<file path="src/rtl/fetch_queue.sv">
// Instruction fetch queue: issues word-aligned fetches under a credit limit,
// queues in-order responses with their addresses, flushes on INT/redirect and
// discards responses to requests that were in flight at the flush.
module fetch_queue #(
  parameter int unsigned DEPTH  = 4,
  parameter int unsigned MAXOUT = 2
) (
  input  logic        clk,
  input  logic        reset,
  input  logic [31:0] entryPoint,
  input  logic        INT,
  input  logic        redirect,
  input  logic [31:0] redirectPC,
  output logic        imReq,
  output logic [31:0] imAddr,
  input  logic        imReady,
  input  logic        imValid,
  input  logic [31:0] imData,
  output logic [31:0] ins,
  output logic [31:0] insPC,
  output logic        insValid,
  input  logic        insReady
);

  localparam int unsigned CW = $clog2(DEPTH + 1);
  localparam int unsigned PW = $clog2(DEPTH);

  typedef enum logic [1:0] {IDLE, RUN, DRAIN} state_e;

  state_e        state_q, state_d;
  logic [31:0]   pc_q, pc_d;
  logic [CW-1:0] count_q, count_d;
  logic [CW-1:0] out_q, out_d;
  logic [CW-1:0] drop_q, drop_d;
  logic [PW-1:0] rptr_q, rptr_d;
  logic [PW-1:0] wptr_q, wptr_d;
  logic          imReq_q, imReq_d;
  logic [31:0]   imAddr_q, imAddr_d;
  logic          insValid_q, insValid_d;
  logic [31:0]   ins_q, ins_d;
  logic [31:0]   insPC_q, insPC_d;

  logic [31:0]   data_mem_q [DEPTH];
  logic [31:0]   addr_mem_q [DEPTH];

  logic          issue, resp, pop, push, flush;
  logic [31:0]   target, push_addr;
  logic [CW:0]   credit_sum;

  // Next-state logic: credits, flush/drain control, queue pointers and registered outputs.
  always_comb begin
    issue      = imReq_q & imReady;
    resp       = imValid & (out_q != '0);
    pop        = insValid_q & insReady;
    flush      = INT | (redirect & (state_q != IDLE));
    target     = (INT ? entryPoint : redirectPC) & 32'hFFFF_FFFC;
    push       = resp & (state_q == RUN) & ~flush;
    // In RUN the outstanding requests are the last out_q words issued, so the
    // oldest one sits out_q words behind the PC.
    push_addr  = pc_q - (32'(out_q) << 2);

    state_d    = state_q;
    pc_d       = pc_q;
    count_d    = count_q;
    drop_d     = drop_q;
    rptr_d     = rptr_q;
    wptr_d     = wptr_q;
    out_d      = out_q + CW'(issue) - CW'(resp);

    if (flush) begin
      pc_d    = target;
      count_d = '0;
      rptr_d  = '0;
      wptr_d  = '0;
      drop_d  = out_d;
      state_d = (out_d == '0) ? RUN : DRAIN;
    end else begin
      if (issue) pc_d = pc_q + 32'd4;
      count_d = count_q + CW'(push) - CW'(pop);
      if (push) wptr_d = wptr_q + PW'(1);
      if (pop)  rptr_d = rptr_q + PW'(1);
      if (state_q == DRAIN) begin
        if (resp) drop_d = drop_q - CW'(1);
        if (drop_d == '0) state_d = RUN;
      end
    end

    credit_sum = (CW+1)'(count_d) + (CW+1)'(out_d);
    imReq_d    = (state_d == RUN) && (out_d < CW'(MAXOUT)) && (credit_sum < (CW+1)'(DEPTH));
    imAddr_d   = pc_d;
    insValid_d = (count_d != '0);

    // Head lookahead: a word written this cycle becomes the head if it lands at rptr_d.
    if (push && (wptr_q == rptr_d)) begin
      ins_d   = imData;
      insPC_d = push_addr;
    end else begin
      ins_d   = data_mem_q[rptr_d];
      insPC_d = addr_mem_q[rptr_d];
    end
  end

  // Control state and output registers.
  always_ff @(posedge clk or posedge reset) begin
    if (reset) begin
      state_q    <= IDLE;
      pc_q       <= '0;
      count_q    <= '0;
      out_q      <= '0;
      drop_q     <= '0;
      rptr_q     <= '0;
      wptr_q     <= '0;
      imReq_q    <= 1'b0;
      imAddr_q   <= '0;
      insValid_q <= 1'b0;
      ins_q      <= '0;
      insPC_q    <= '0;
    end else begin
      state_q    <= state_d;
      pc_q       <= pc_d;
      count_q    <= count_d;
      out_q      <= out_d;
      drop_q     <= drop_d;
      rptr_q     <= rptr_d;
      wptr_q     <= wptr_d;
      imReq_q    <= imReq_d;
      imAddr_q   <= imAddr_d;
      insValid_q <= insValid_d;
      ins_q      <= ins_d;
      insPC_q    <= insPC_d;
    end
  end

  // Queue storage: instruction word and its fetch address.
  always_ff @(posedge clk) begin
    if (push) begin
      data_mem_q[wptr_q] <= imData;
      addr_mem_q[wptr_q] <= push_addr;
    end
  end

  assign imReq    = imReq_q;
  assign imAddr   = imAddr_q;
  assign insValid = insValid_q;
  assign ins      = ins_q;
  assign insPC    = insPC_q;

endmodule

</file>
<file path="config.mk">
export PLATFORM = asap7
export DESIGN_NAME = fetch_queue
export DESIGN_NICKNAME = d
export VERILOG_FILES = /design/src/rtl/fetch_queue.sv
export SDC_FILE = /design/constraint.sdc
export NUM_CORES = 1
export LEC_CHECK = 0
export BUFFER_PORTS_ARGS = -buffer_cell BUFx2_ASAP7_75t_R
export CAP_MARGIN = 15
export CORE_ASPECT_RATIO = 0.5
export CORE_UTILIZATION = 55
export CORNER = BC
export DETAILED_ROUTE_END_ITERATION = 10
export HOLD_SLACK_MARGIN = 5.0
export PLACE_DENSITY = 0.84
export SLEW_MARGIN = 20
export SYNTH_ARGS = -nofsm -noshare
export SYNTH_HDL_FRONTEND = slang
export SYNTH_SLANG_ARGS = --single-unit
</file>
<file path="constraint.sdc">
# times in ps, capacitances in fF
create_clock -name clk -period 561 [get_ports clk]
set_input_delay 56.1 -clock clk [delete_from_list [all_inputs] [get_ports clk]]
set_output_delay 56.1 -clock clk [all_outputs]
set_load 3 [all_outputs]
</file>
-- Yosys cells after proc, flatten, opt, wreduce, memory -nomap -nowiden
Memories as Yosys holds them, arrays and structs flattened. A register that Yosys moved wholly into a read port is not among the register bits.
Cells that the tools add are included.
W data, S select, Z words.
- register bits after elaboration: 49
- memory bits (writable): 256
- input port bits: 103
- logic and storage cells: 63
- memories kept: 2
- add/sub/neg operators: 10
- order comparisons: 2
- eq/ne operators: 3
- mux-type cells: 19
- bitwise logic cells: 8
- reductions and logical operators: 10
- memories (name ; words ; bits a word ; read ports ; clocked after memory_dff ; wr ports ; line ; text):
    addr_mem_q ; 4 ; 32 ; 1 ; 1 ; 1 ; 44 ; logic [31:0] addr_mem_q [DEPTH];
    data_mem_q ; 4 ; 32 ; 1 ; 1 ; 1 ; 43 ; logic [31:0] data_mem_q [DEPTH];
- operators with widths (cell ; number):
    $mux W32 ; 3
    $add A32 B3 Y32 const B ; 1
    $sub A32 B5 Y32 ; 1
    $mux W3 ; 6
    $mux W2 ; 8
    $reduce_bool A2 Y1 ; 4
    $add A3 B1 Y3 ; 2
    $and A1 B1 Y1 ; 6
    $logic_not A3 Y1 ; 2
    $reduce_bool A3 Y1 ; 2
    $sub A3 B1 Y3 ; 2
    $add A2 B1 Y2 const B ; 2
    $add A3 B3 Y4 ; 1
    $eq A2 B1 Y1 const B ; 2
    $lt A4 B3 Y1 const B ; 1
    $lt A3 B2 Y1 const B ; 1
    $sub A3 B1 Y3 const B ; 1
    $eq A2 B2 Y1 const B ; 1
    $logic_and A1 B1 Y1 ; 2
    $mux W1 ; 2
    $not A1 Y1 ; 1
    $or A1 B1 Y1 ; 1

-- Longest topological paths before layout
Gate-level depths: netlist (run 1).
- word-level depth: 12
- depth in mapped cells: 14
- mapped depth without buffers: 11

-- Least setup slack after synthesis (run 1)
Ideal clock, no wire load.
- path type: register to register
- start: reg out_q[1]
- end: reg imReq_q, in the netlist imReq
- library setup time: 15.4 ps
- arrival: 341.4 ps
- data required time: 545.6 ps
- setup slack: 204.2 ps
- cell stages (with the launch flop): 15
- path buffers: 3
- clock period less this slack: 356.8 ps
- path through: DFFASRHQNx1 AND3x1 OR4x1 BUFx2 OR2x2 BUFx2 BUFx2 NAND2x1 AOI21x1 FAx1 XNOR2x2 XNOR2x2 AND2x2 OR3x1 AOI211x1
- elaborated cells on any way between the ends: 24
- RTL lines (item ; line ; text):
    from (decl) ; 33 ; logic [CW-1:0] out_q, out_d;
    from (signal assigned) ; 122 ; out_q <= out_d;
    $reduce_bool A3 Y1 ; 53 ; resp = imValid & (out_q != '0);
    $and A1 B1 Y1 ; 53 ;
    $and A1 B1 Y1 (2 in a row) ; 57 ; push = resp & (state_q == RUN) & ~flush;
    $add A3 B1 Y3 ; 79 ; count_d = count_q + CW'(push) - CW'(pop);
    $sub A3 B1 Y3 ; 79 ;
    $mux W3 ; 70 ; if (flush) begin
    via count_d[2] ; 32 ; logic [CW-1:0] count_q, count_d;
    $add A3 B3 Y4 ; 88 ; credit_sum = (CW+1)'(count_d) + (CW+1)'(out_d);
    $lt A4 B3 Y1 ; 89 ; imReq_d = (state_d == RUN) && (out_d < CW'(MAXOUT)) && (credit_sum < (CW+1)'(DEPTH));
    $logic_and A1 B1 Y1 ; 89 ;
    via imReq_d ; 37 ; logic imReq_q, imReq_d;
    to (signal assigned) ; 126 ; imReq_q <= imReq_d;
    to (decl) ; 37 ;
The timed path passes the listed nets, and every way through them passes these cells. The select of a mux whose other input is x is not followed.
A chain may end at the register's enable or synchronous reset.

-- Final worst setup path (run 1)
Ends and elaborated chain as after synthesis.

==> key figures, run 1 <==
Outcome
  – Status: finished, final reports clean

STA
  – Max frequency: 2.49 GHz
  – Total negative setup slack: 0 ps
  – Count of final setup violators: 0
  – Final clock period utilization by the worst path: 71.5%
  – Worst slew pin tran: 202 ps
  – Final slew viol count: 0
  – Min Clock Period, post-route: 401 ps
  – Worst clock skew on the final layout: 7.19 ps
  – Final Hold Vio Count: 0
  – Setup repair after global routing missed its margin: no
  – Max transition margin: 37.0%

Worst setup path
  – Critical path's largest stage delay: 66 ps
  – Master of the slowest instance on the critical path: DFFASRHQNx1
  – Launching point of the worst reg2reg path: out_q[1]$_DFF_PP0_
  – CP dominant cell by count: XNOR2x2
  – Category of the worst setup path capture point: flop
  – List of cells traversed by the critical path: AND3x1 > OR4x1 > OR2x2 > NAND2x1 > AOI21x1 > FAx1 > XNOR2x2 > XNOR2x2 > AND2x2 > OR3x1 > AOI211x1
  – Worst EP arrival: 455 ps
  – Required time of the critical path: 615 ps
  – Worst Setup SP: out_q[1]$_DFF_PP0_
  – Crit Path Max Fanout: 36
  – Number of cells on the worst reg-to-reg path: 11
  – Critical path type: flop to flop
  – FF-to-FF setup slack: 160 ps
  – Endpoint of the worst-slack reg-to-reg timing path: imReq$_DFF_PP0_
  – Setup crit start kind: flop

Layout
  – Number of filler instances in the final layout: 2340
  – Area growth from synthesis to layout: 9.32%
  – Utilization after layout: 60.6%
  – Leading cell types in the layout, fill and taps excluded: AO21x1, DFFHQNx1, BUFx2, INVx1, NOR2x1
  – Number of diodes: 0
  – Post-layout nets: 2250
  – Leading cell type in the layout, fill and taps excluded: AO21x1
  – Share of layout cells above drive strength 1: 29.2%

Power and ir drop
  – Pwr per Cell Area: 11300 nW/µm²
  – Relative contribution of the clock network to total power: 22.7%
  – Power Internal: 0.00222 W
  – Switching power of the nets: 0.00102 W
  – Combinational share of power: 33.7%
  – Static Leak: 171 nW
  – VDD IR-drop max: 4230 µV
  – Sw Ratio: 31.4%
  – Proportion of power drawn by flip-flops and latches: 43.7%

Die
  – Row Count: 57
  – Number of top-level pins: 201
  – Placeable core region: 475 µm²
  – Initial core utilization: 55.4%
  – Die span in x: 32.9 µm
  – DIE AREA: 576 µm²
  – Vertical die dimension: 17.5 µm

Detailed routing
  – DRT iter0 DRCs: 514
  – DRT Wirelength: 5490 µm
  – Number of DRC violations after detailed routing: 0
  – Number of nets still failing antenna checks after routing: 0
  – Routed WL per cell: 2.39 µm
  – DR vias: 18.6k
  – Vias per std cell: 8.07
  – TritonRoute pass-1 iters: 7

Clock tree
  – Maximum clock path buffer count: 3
  – CTS clock-pin slew for the worst setup and hold paths: 17 ps
  – Clock tree from TritonCTS: done
  – Root buffer cell: BUFx8
  – Number of H-tree levels: 1
  – Number of buffers created by CTS: 18
  – Post-CTS Setup Inserts: 0
  – Clock latency at the later pin of the worst-skew pair: 69 ps
  – CTS-repair resized insts: 0
  – Sinks on Clock Net: 357

Worst hold path
  – Worst hold path stage count: 3
  – Capture endpoint of the worst hold path: imAddr[18]$_DFFE_PP0P_
  – Hold crit path type: input port to flop
  – Worst hold start: entryPoint[18]

Global route
  – GR M2 Demand/Resource: 26.2%
  – Largest net degree at the start of global routing: 121
  – Most utilized layer in the global route result: M2
  – Via count of the first global-routing pass: 16.9k
  – Overall routing resource usage: 11.2%
  – GR M3 Demand/Resource: 23.8%
  – M4 track demand over resource in global routing: 2.44%
  – Overflow left after global routing: 0
  – First-pass GRT wire length: 8540 µm

Synth
  – Number of standard cells after synthesis: 1931
  – Fraction of registers with async set or reset after synthesis: 30.5%
  – Post-synthesis average cell area: 0.136 µm²
  – Proportion of synthesized chip area in sequential cells: 43.2%
  – Total of flip-flops plus latches after synthesis: 357
  – Post-synthesis cell type count: 40
  – Yosys warning count: 1
  – Dominant register cell in the synthesized netlist: DFFHQNx1
  – Netlist Area Pre-Place: 263 µm²

Place
  – # port buffers: 192
  – Placer congestion estimate: 0.562
  – Dpl hpwl: 3340 µm

Flow run
  – MaxCap Viol Count: 0
[state kept, by name, indices dropped and copies added, names as in the netlist]
name,cells
wptr_q,2
data_mem_q,128
ins,32
imAddr,30
insPC,30
state_q,2
rptr_q,2
addr_mem_q,120
drop_q,3
imReq,1
insValid,1
count_q,3
out_q,3
[critical path: cells and delay by family (launching register included)]
kind,cells,cell delay (ps)
and+or+nand+nor,6,213
adders and majority gates,1,20
DFF,1,66
xor gates and xnor gates,2,50
AOI/OAI and AO/OA,2,30
[per-stage QoR]
step,setup slack (ps),hold slack [ps],cells,instance area [µm²],power [W]
2_1_floorplan,204,43.4,2042,268,0.00234
3_3_place_gp,169,44.5,2224,276,0.00252
3_5_place_dp,166,44.4,2224,276,0.00253
4_1_cts,164,5.07,2292,287,0.00324
5_1_grt,153,6.10,2299,288,0.00332
6_report,160,6.72,2299,288,0.00324
[layout make-up]
cell class / instances / area [µm²] / area share [%]
Inverter: 181 / 7.96 / 2.77
Clock buffer: 26 / 7.58 / 2.63
Timing Repair Buffer: 254 / 19.8 / 6.89
Sequential cell: 357 / 114 / 39.5
Multi-Input combinational cell: 1219 / 129 / 44.8
Tie cell: 113 / 4.94 / 1.72
Clock inverter: 6 / 0.758 / 0.263
Tap cell: 143 / 4.17 / 1.45
[cells in the mapped netlist, types with 6 or more instances]
master	number	area [µm²]
INVx1	181	7.92
OA21x2	73	7.45
OR4x1	14	1.43
NAND2x1	114	9.97
DFFASRHQNx1	109	41.3
BUFx2	157	11.4
OAI21x1	6	0.700
NOR2x1	159	13.9
AO21x1	261	22.8
AND2x2	92	8.05
BUFx3	10	0.875
OR3x1	59	5.16
AND5x1	6	0.700
AND3x1	28	2.45
AOI22x1	11	1.60
DFFHQNx1	248	72.3
AOI211x1	33	5.77
OA211x2	69	8.05
AO221x1	32	4.67
AOI21x1	34	3.97
XNOR2x2	53	8.50
OA31x2	34	7.44
AND4x1	109	11.1
[power groups by stage]
stage | logic, W | registers (W) | clock network [W]
2_1_floorplan | 0.000927 | 0.00141 | 0
3_3_place_gp | 0.00107 | 0.00144 | 0
3_5_place_dp | 0.00108 | 0.00145 | 0
4_1_cts | 0.00109 | 0.00142 | 0.000737
5_1_grt | 0.00114 | 0.00143 | 0.000762
6_report | 0.00109 | 0.00142 | 0.000735
[layer usage]
layer  wire length, µm  part of all wire (%)  up-vias
M4                 588                    11      214
M6                   0                     0        0
M2                1990                    36    10200
M5                 190                   3.5        0
M1                   -                     -     6924
M3                2730                    50     1235
M7                   0                     0        -
[kinds of logic (layout without fill, tap and decap cells)]
logic type,count (synthesis),in the layout,synth area share (%)
fa+ha+maj,3,3,0.233
xor+xnor,56,56,3.42
compound gates,569,569,24.8
simple gates,591,591,20.4
other cells,2,113,0.0332
buf+inv,353,467,7.95
flops,357,357,43.2
[how the worst max path moves through the flow]
| stage | end | slack [ps] | cells after the start |
|---|---|---|---|
| global placement | imReq$_DFF_PP0_ | 169 | 11 |
| floorplan | imReq$_DFF_PP0_ | 204 | 14 |
| CTS | imReq$_DFF_PP0_ | 164 | 11 |
| detailed placement | addr_mem_q[3][26]$_DFFE_PP_ | 166 | 7 |
| global route | imReq$_DFF_PP0_ | 153 | 11 |
| finish | imReq$_DFF_PP0_ | 160 | 11 |
[timing repair]
| item | CTS | global route |
|---|---|---|
| setup endpoints to repair | 0 | 0 |
| hold endpoints to repair | 59 | 23 |
| hold buffers | 36 | 4 |
(Power assumes the default switching activity.)
==> inputs of run 2 (changes only) <==
clock period = 389 ps   (was 561 ps; I/O delays follow)
==> run 2 against run 1 <==
Via count up 2.6%. Fmax up 13%. Power up 41%. Core utilization up 1.2 points. Combinational power up 48%. Global-route usage up 0.32 points. Critical path type unchanged. Critical endpoint is now ins[4]$_DFF_PP0_. Largest cell class unchanged. Highest routed layer unchanged.
==> key figures, run 2 (same netlist as run 1, synthesis figures left out) <==
Power and ir drop
  – Relative contribution of the clock network to total power: 20.4% (-2.3 points)
  – Combinational share of power: 35.1% (+1.4 points)
  – VDD IR-drop max: 5300 µV (+25%)
  – Power Internal: 0.00313 W (+41%)
  – Switching power of the nets: 0.00145 W (+42%)
  – Sw Ratio: 31.6% (+0.20 points)
  – Overall power after layout: 0.00459 W (+41%)
  – Proportion of power drawn by flip-flops and latches: 44.5% (+0.8 points)
  – Static Leak: 175 nW (+2.3%)
  – Pwr per Cell Area: 15600 nW/µm² (+39%)

Layout
  – Leading cell type in the layout, fill and taps excluded: BUFx2
  – Largest register FFs: 128 (unchanged)
  – Share of layout cells above drive strength 1: 32.3% (+3.0 points)
  – Post-layout nets: 2347 (+4.3%)
  – Register with the most flip-flops: data_mem_q
  – Number of diodes: 0 (unchanged)
  – Area growth from synthesis to layout: 11.4%
  – Leading cell types in the layout, fill and taps excluded: BUFx2, AO21x1, DFFHQNx1, INVx1, NOR2x1

Global route
  – First-pass GRT wire length: 8750 µm (+2.5%)
  – Via count of the first global-routing pass: 17.2k (+2.3%)
  – Overflow left after global routing: 0 (unchanged)
  – Overall routing resource usage: 11.6% (+0.32 points)
  – Largest net degree at the start of global routing: 69 (-43%)

Die
  – DIE AREA: 576 µm² (unchanged)
  – Placeable core region: 475 µm² (unchanged)
  – Number of top-level pins: 201 (unchanged)
  – Vertical die dimension: 17.5 µm (unchanged)
  – Row Count: 57 (unchanged)
  – Die span in x: 32.9 µm (unchanged)
  – Initial core utilization: 55.4% (unchanged)

Detailed routing
  – Routed WL per cell: 2.36 µm (-1.1%)
  – TritonRoute pass-1 iters: 5 (-2)
  – Number of nets still failing antenna checks after routing: 0 (unchanged)
  – DRT iter0 DRCs: 487 (-5.3%)
  – DRT Wirelength: 5660 µm (+3.0%)
  – Number of DRC violations after detailed routing: 0 (unchanged)
  – Vias per std cell: 7.95 (-1.4%)
  – DR vias: 19.0k (+2.6%)

Worst setup path
  – Number of cells on the worst reg-to-reg path: 6 (-5)
  – FF-to-FF setup slack: 35 ps (-125 ps)
  – Critical path type: flop to flop
  – Endpoint of the worst-slack reg-to-reg timing path: ins[4]$_DFF_PP0_
  – Worst EP arrival: 402 ps (-53 ps)
  – Category of the worst setup path capture point: flop
  – Required time of the critical path: 437 ps (-178 ps)
  – Launching point of the worst reg2reg path: out_q[1]$_DFF_PP0_
  – Crit Path Max Fanout: 32 (-11%)
  – Setup crit start kind: flop

STA
  – Total negative setup slack: 0 ps (unchanged)
  – Final Hold Vio Count: 0 (unchanged)
  – Final slew viol count: 0 (unchanged)
  – Min Clock Period, post-route: 354 ps (-47.3 ps)
  – Worst slew pin tran: 197 ps (-4.82 ps)
  – Count of final setup violators: 0 (unchanged)
  – Worst clock skew on the final layout: 7.75 ps (+0.560 ps)
  – Final clock period utilization by the worst path: 90.9% (+19 points)
  – Setup repair after global routing missed its margin: no
  – Max transition margin: 38.5% (+1.5 points)
  – Worst hold margin: 7.59 ps (+0.877 ps)
  – Max frequency: 2.83 GHz (+13%)

Flow run
  – MaxCap Viol Count: 0 (unchanged)

Clock tree
  – Number of H-tree levels: 1 (unchanged)
  – Post-CTS Setup Inserts: 0 (unchanged)
  – Number of buffers created by CTS: 17 (-1)
  – CTS clock-pin slew for the worst setup and hold paths: 17 ps (about the same)
  – Maximum clock path buffer count: 3 (unchanged)
  – Sinks on Clock Net: 357 (unchanged)
  – Clock tree from TritonCTS: done
  – CTS-repair resized insts: 0 (unchanged)
  – Hold buffers post-CTS: 109 (+200%)
  – Root buffer cell: BUFx8
  – Clock latency at the later pin of the worst-skew pair: 68 ps (about the same)

Place
  – Dpl hpwl: 3480 µm (+4.2%)
  – Placer congestion estimate: 0.564 (+0.36%)
  – # port buffers: 192 (unchanged)

Worst hold path
  – Capture endpoint of the worst hold path: imAddr[4]$_DFFE_PP0P_
  – Hold crit path type: input port to flop
  – Worst hold start: entryPoint[4]
  – Worst hold path stage count: 4 (+1)

Outcome
  – Status: finished, final reports clean
## run 2: changes by cell type in the layout (fill, tap and decap cells not counted)
cell,previous run,this run
BUFx2,234,315
BUFx3,14,29
BUFx6f,5,12
BUFx16f,19,14
BUFx24,3,0
BUFx12,2,4
BUFx8,3,5
INVx5,2,0
CKINVDCx10,1,0
INVx1,180,179
## run 2: final cells by class
cell class,instances,area [µm²]
clock buffers,27,6.59
clock inverters,2,0.160
fillers,2319,182
inverters,181,7.96
multi-input cells,1219,129
flip-flops and latches,357,114
well taps,143,4.17
tie cells,113,4.94
repair buffers,352,27.0
## run 2: routing by layer
metal | up-vias | wire length [µm] | global-route usage (%)
M6 | 0 | 0 | 0
M7 | - | 0 | 0
M3 | 1420 | 2780 | 24.2
M4 | 183 | 674 | 2.32
M2 | 10300 | 2030 | 27.7
M1 | 7116 | - | -
M5 | 0 | 167 | 2.01
## run 2: per-stage QoR
step	util (%)	instances	cell area, µm²	worst slack (ps)
floorplan	-	2042	268	32.2
global placement	58.5	2246	278	56.6
finish	61.7	2394	293	35.3
CTS	61.6	2384	293	48.2
detailed placement	58.5	2246	278	54.9
global route	61.7	2394	293	31.4
## run 2: worst max-delay path, stage by stage, from the launching register on
cell,delay (ps)
DFFASRHQNx1,66
AND3x1,25
OR4x1,47
NOR2x1,24
BUFx3,32
AND2x2,65
OA31x2,47
## run 2: worst max-delay path by stage
stage / from / to / slack [ps] / depth (start not counted)
after floorplan: out_q[1]$_DFF_PP0_ / imReq$_DFF_PP0_ / 32 / 14
after global placement: state_q[0]$_DFF_PP0_ / data_mem_q[3][10]$_DFFE_PP_ / 57 / 8
after detailed placement: state_q[0]$_DFF_PP0_ / data_mem_q[3][8]$_DFFE_PP_ / 55 / 8
after CTS: out_q[1]$_DFF_PP0_ / ins[10]$_DFF_PP0_ / 48 / 6
after global routing: out_q[1]$_DFF_PP0_ / ins[10]$_DFF_PP0_ / 31 / 6
final: out_q[1]$_DFF_PP0_ / ins[4]$_DFF_PP0_ / 35 / 6
## run 2: power groups by stage
stage	Combinational (W)	Clock (W)	Sequential, W
6_report	0.00161	0.000937	0.00204
5_1_grt	0.00167	0.000972	0.00206
4_1_cts	0.00160	0.000939	0.00204
3_5_place_dp	0.00157	0	0.00209
3_3_place_gp	0.00155	0	0.00208
2_1_floorplan	0.00134	0	0.00203
==> inputs of run 3 (changes only) <==
ABC_AREA = 1   (was not set)
CORE_ASPECT_RATIO = not set   (was 0.5)
==> run 3 against run 2 <==
Synthesized cell count grew 6.3%. Largest power group unchanged. First-iteration DRC count shrank 0.62%. Fmax grew 2.1%. Sequential share of layout area shrank 1.2 points. Sequential cell count is the same. Clock power grew 15%. Power shrank 11%. Synthesized area grew 1.7%. Largest cell class unchanged. Die area grew 0.65%. Final cell count grew 7.9%. Clock skew grew 0.31 ps. Via count shrank 0.41%.
==> key figures, run 3 <==
Place
  – Placer congestion estimate: 0.579 (+2.7%)
  – Post-placement cell count: 2400 (+6.9%)
  – Setup slack at placement: 52.2 ps (-2.67 ps)
  – # port buffers: 192 (unchanged)
  – Dpl hpwl: 3650 µm (+4.7%)

Synth
  – Post-synthesis cell type count: 42 (+5.0%)
  – Number of standard cells after synthesis: 2052 (+6.3%)
  – Netlist Area Pre-Place: 268 µm² (+1.7%)
  – Fraction of synthesized cell area taken by the top area cell type: 27.0% (-0.47 points)
  – Proportion of synthesized chip area in sequential cells: 42.4% (-0.73 points)
  – Most numerous cell in the Yosys netlist: AO21x1
  – Main area contributors after synthesis: DFFHQNx1, DFFASRHQNx1, AO21x1
  – Dominant register cell in the synthesized netlist: DFFHQNx1
  – Fraction of registers with async set or reset after synthesis: 30.5% (unchanged)
  – Yosys warning count: 1 (unchanged)
  – Post-synthesis cell type with the largest combined area: DFFHQNx1
  – Post-synth top cells: AO21x1, DFFHQNx1, NOR2x1, INVx1, AND2x2
  – Post-synthesis average cell area: 0.131 µm² (-4.3%)
  – Total of flip-flops plus latches after synthesis: 357 (unchanged)

Flow run
  – MaxCap Viol Count: 0 (unchanged)

Global route
  – Largest net degree at the start of global routing: 96 (+39%)
  – Via count of the first global-routing pass: 18.0k (+4.4%)
  – Overflow left after global routing: 0 (unchanged)
  – Overall routing resource usage: 11.6% (+0.040 points)
  – First-pass GRT wire length: 9000 µm (+2.9%)

Worst hold path
  – Hold crit path type: input port to flop

Layout
  – Register with the most flip-flops: data_mem_q
  – Leading cell type in the layout, fill and taps excluded: AO21x1
  – Leading cell types in the layout, fill and taps excluded: AO21x1, BUFx2, DFFHQNx1, NOR2x1, INVx1
  – Share of layout cells above drive strength 1: 27.0% (-5.3 points)
  – Number of non-filler instances in the completed layout: 2582 (+7.9%)
  – Number of filler instances in the final layout: 2250 (-3.0%)
  – Number of diodes: 0 (unchanged)
  – Largest register FFs: 128 (unchanged)
  – Post-layout nets: 2512 (+7.0%)
  – Area taken by multi-input logic gates: 135 µm² (+4.6%)
  – FF/Latch Area: 114 µm² (unchanged)
  – Area growth from synthesis to layout: 13.1%

STA
  – Total negative setup slack: 0 ps (unchanged)
  – Final slew viol count: 0 (unchanged)
  – Min Clock Period, post-route: 346 ps (-7.35 ps)
  – Worst hold margin: 7.99 ps (+0.397 ps)
  – Max transition margin: 36.6% (-1.9 points)
  – Worst slew pin tran: 203 ps (+6.05 ps)
  – Count of final setup violators: 0 (unchanged)
  – Worst clock skew on the final layout: 8.07 ps (+0.312 ps)
  – Final clock period utilization by the worst path: 89.0% (-1.9 points)
  – Least setup slack across all paths after layout: 42.7 ps (+7.35 ps)
  – Setup repair after global routing missed its margin: no
  – Max frequency: 2.89 GHz (+2.1%)
  – Final Hold Vio Count: 0 (unchanged)

Clock tree
  – Sinks on Clock Net: 357 (unchanged)
  – Maximum clock path buffer count: 3 (unchanged)
  – Root buffer cell: BUFx8
  – Post-CTS Setup Inserts: 0 (unchanged)
  – Clock latency at the later pin of the worst-skew pair: 70 ps (+3 ps)
  – Number of H-tree levels: 1 (unchanged)
  – Clock tree from TritonCTS: done
  – Number of buffers created by CTS: 20 (+3)
  – CTS clock-pin slew for the worst setup and hold paths: 16 ps (about the same)

Detailed routing
  – TritonRoute pass-1 iters: 4 (-1)
  – Number of nets still failing antenna checks after routing: 0 (unchanged)
  – DR vias: 19.0k (-0.41%)
  – DRT Wirelength: 5650 µm (-0.11%)
  – Vias per std cell: 7.34 (-7.7%)
  – DRT iter0 DRCs: 484 (-0.62%)
  – Number of DRC violations after detailed routing: 0 (unchanged)
  – Routed WL per cell: 2.19 µm (-7.4%)

Worst setup path
  – Setup crit start kind: flop
  – Crit Path Max Fanout: 38 (+19%)
  – Category of the worst setup path capture point: flop
  – Required time of the critical path: 449 ps (+12 ps)
  – Critical path type: flop to flop
  – Worst EP arrival: 407 ps (+5 ps)

Die
  – Die span in x: 24.1 µm (-27%)
  – Row Count: 81 (+42%)
  – Placeable core region: 482 µm² (+1.4%)
  – Initial core utilization: 55.6% (+0.20 points)
  – Vertical die dimension: 24.1 µm (+38%)
  – DIE AREA: 579 µm² (+0.65%)
  – Number of top-level pins: 201 (unchanged)

Power and ir drop
  – VDD IR-drop max: 10000 µV (+89%)
  – Overall power after layout: 0.00409 W (-11%)
  – Pwr per Cell Area: 13500 nW/µm² (-14%)
  – Static Leak: 188 nW (+7.7%)

Outcome
  – Status: finished, final reports clean
==> run 3: cell count changes after synthesis, sizes merged, moves of 33 or more <==
cell | before | now
AND2 | 92 | 153
AND3 | 28 | 112
AND4 | 109 | 14
AO21 | 261 | 416
AOI21 | 34 | 88
AOI211 | 33 | 0
NOR2 | 159 | 251
OA21 | 73 | 15
OA211 | 69 | 9
OA31 | 34 | 0
OAI21 | 6 | 78
OAI22 | 1 | 35
OR3 | 59 | 2
XNOR2 | 54 | 3
==> run 3: cells by family after synthesis <==
kind of cell             Yosys count  share of synthesized area, %
XOR/XNOR                          36                          2.16
flip-flops                       357                          42.4
AND/OR/NAND/NOR                  659                          22.4
AO/OA/AOI/OAI                    671                          25.5
buffers and inverters            324                          7.21
adder cells (fa/ha/maj)            3                         0.229
other                              2                        0.0327
==> run 3: report_power, final <==
group          internal (W)  switching (W)  leakage (nW)  total [W]
sequential          0.00161       0.000141          45.5    0.00176
clock              0.000572       0.000511          8.26    0.00108
combinational      0.000569       0.000686           135    0.00126
total               0.00276        0.00134           188    0.00409
==> run 3: timing repair <==
action,CTS,global route
gates resized for setup,0,0
hold endpoints to repair,213,1
hold buffers,145,1
==> run 3: worst paths after layout <==
path	start	end	slack, ps	cells past startpoint
hold reg to reg	addr_mem_q[1][18]$_DFFE_PP_	addr_mem_q[1][18]$_DFFE_PP_	35	1
max in group asynchronous	reset	imAddr[27]$_DFFE_PP0P_	292	4
hold / removal	redirectPC[2]	imAddr[2]$_DFFE_PP0P_	8	5
min in group asynchronous	reset	insPC[5]$_DFF_PP0_	11	3
setup / recovery	state_q[0]$_DFF_PP0_	insPC[8]$_DFF_PP0_	43	9
setup reg to reg	state_q[0]$_DFF_PP0_	insPC[8]$_DFF_PP0_	43	9
==> run 3: layout make-up <==
class	count	share of cell area (%)
Multi-Input combinational cell	1369	44.5
Sequential cell	357	37.5
Timing Repair Buffer	371	9.20
Inverter	174	2.59
Clock buffer	29	2.54
Tie cell	113	1.63
Tap cell	162	1.56
Clock inverter	7	0.462
==> run 3: worst max-delay path, cell delays in order, from the launching register on <==
cell and delay (ps):
DFFASRHQNx1 52, INVx1 16, OAI21x1 20, AND2x4 41
NAND2x2 46, XOR2x2 40, NAND2x2 14, BUFx3 45
AND3x1 32, AOI21x1 10
==> run 3: per-stage QoR <==
step                instance area [µm²]  util (%)
floorplan                           273         -
global placement                    283      58.8
detailed placement                  283      58.8
CTS                                 303      62.9
global route                        303      62.9
finish                              303      62.9
==> run 3: layer usage <==
layer,GRT usage [%],vias up,routed length [µm]
M1,-,7358,-
M2,26.9,10200,2000
M3,24.9,1236,2870
M4,2.70,118,655
M5,1.79,0,131
M6,0,0,0
M7,0,-,0
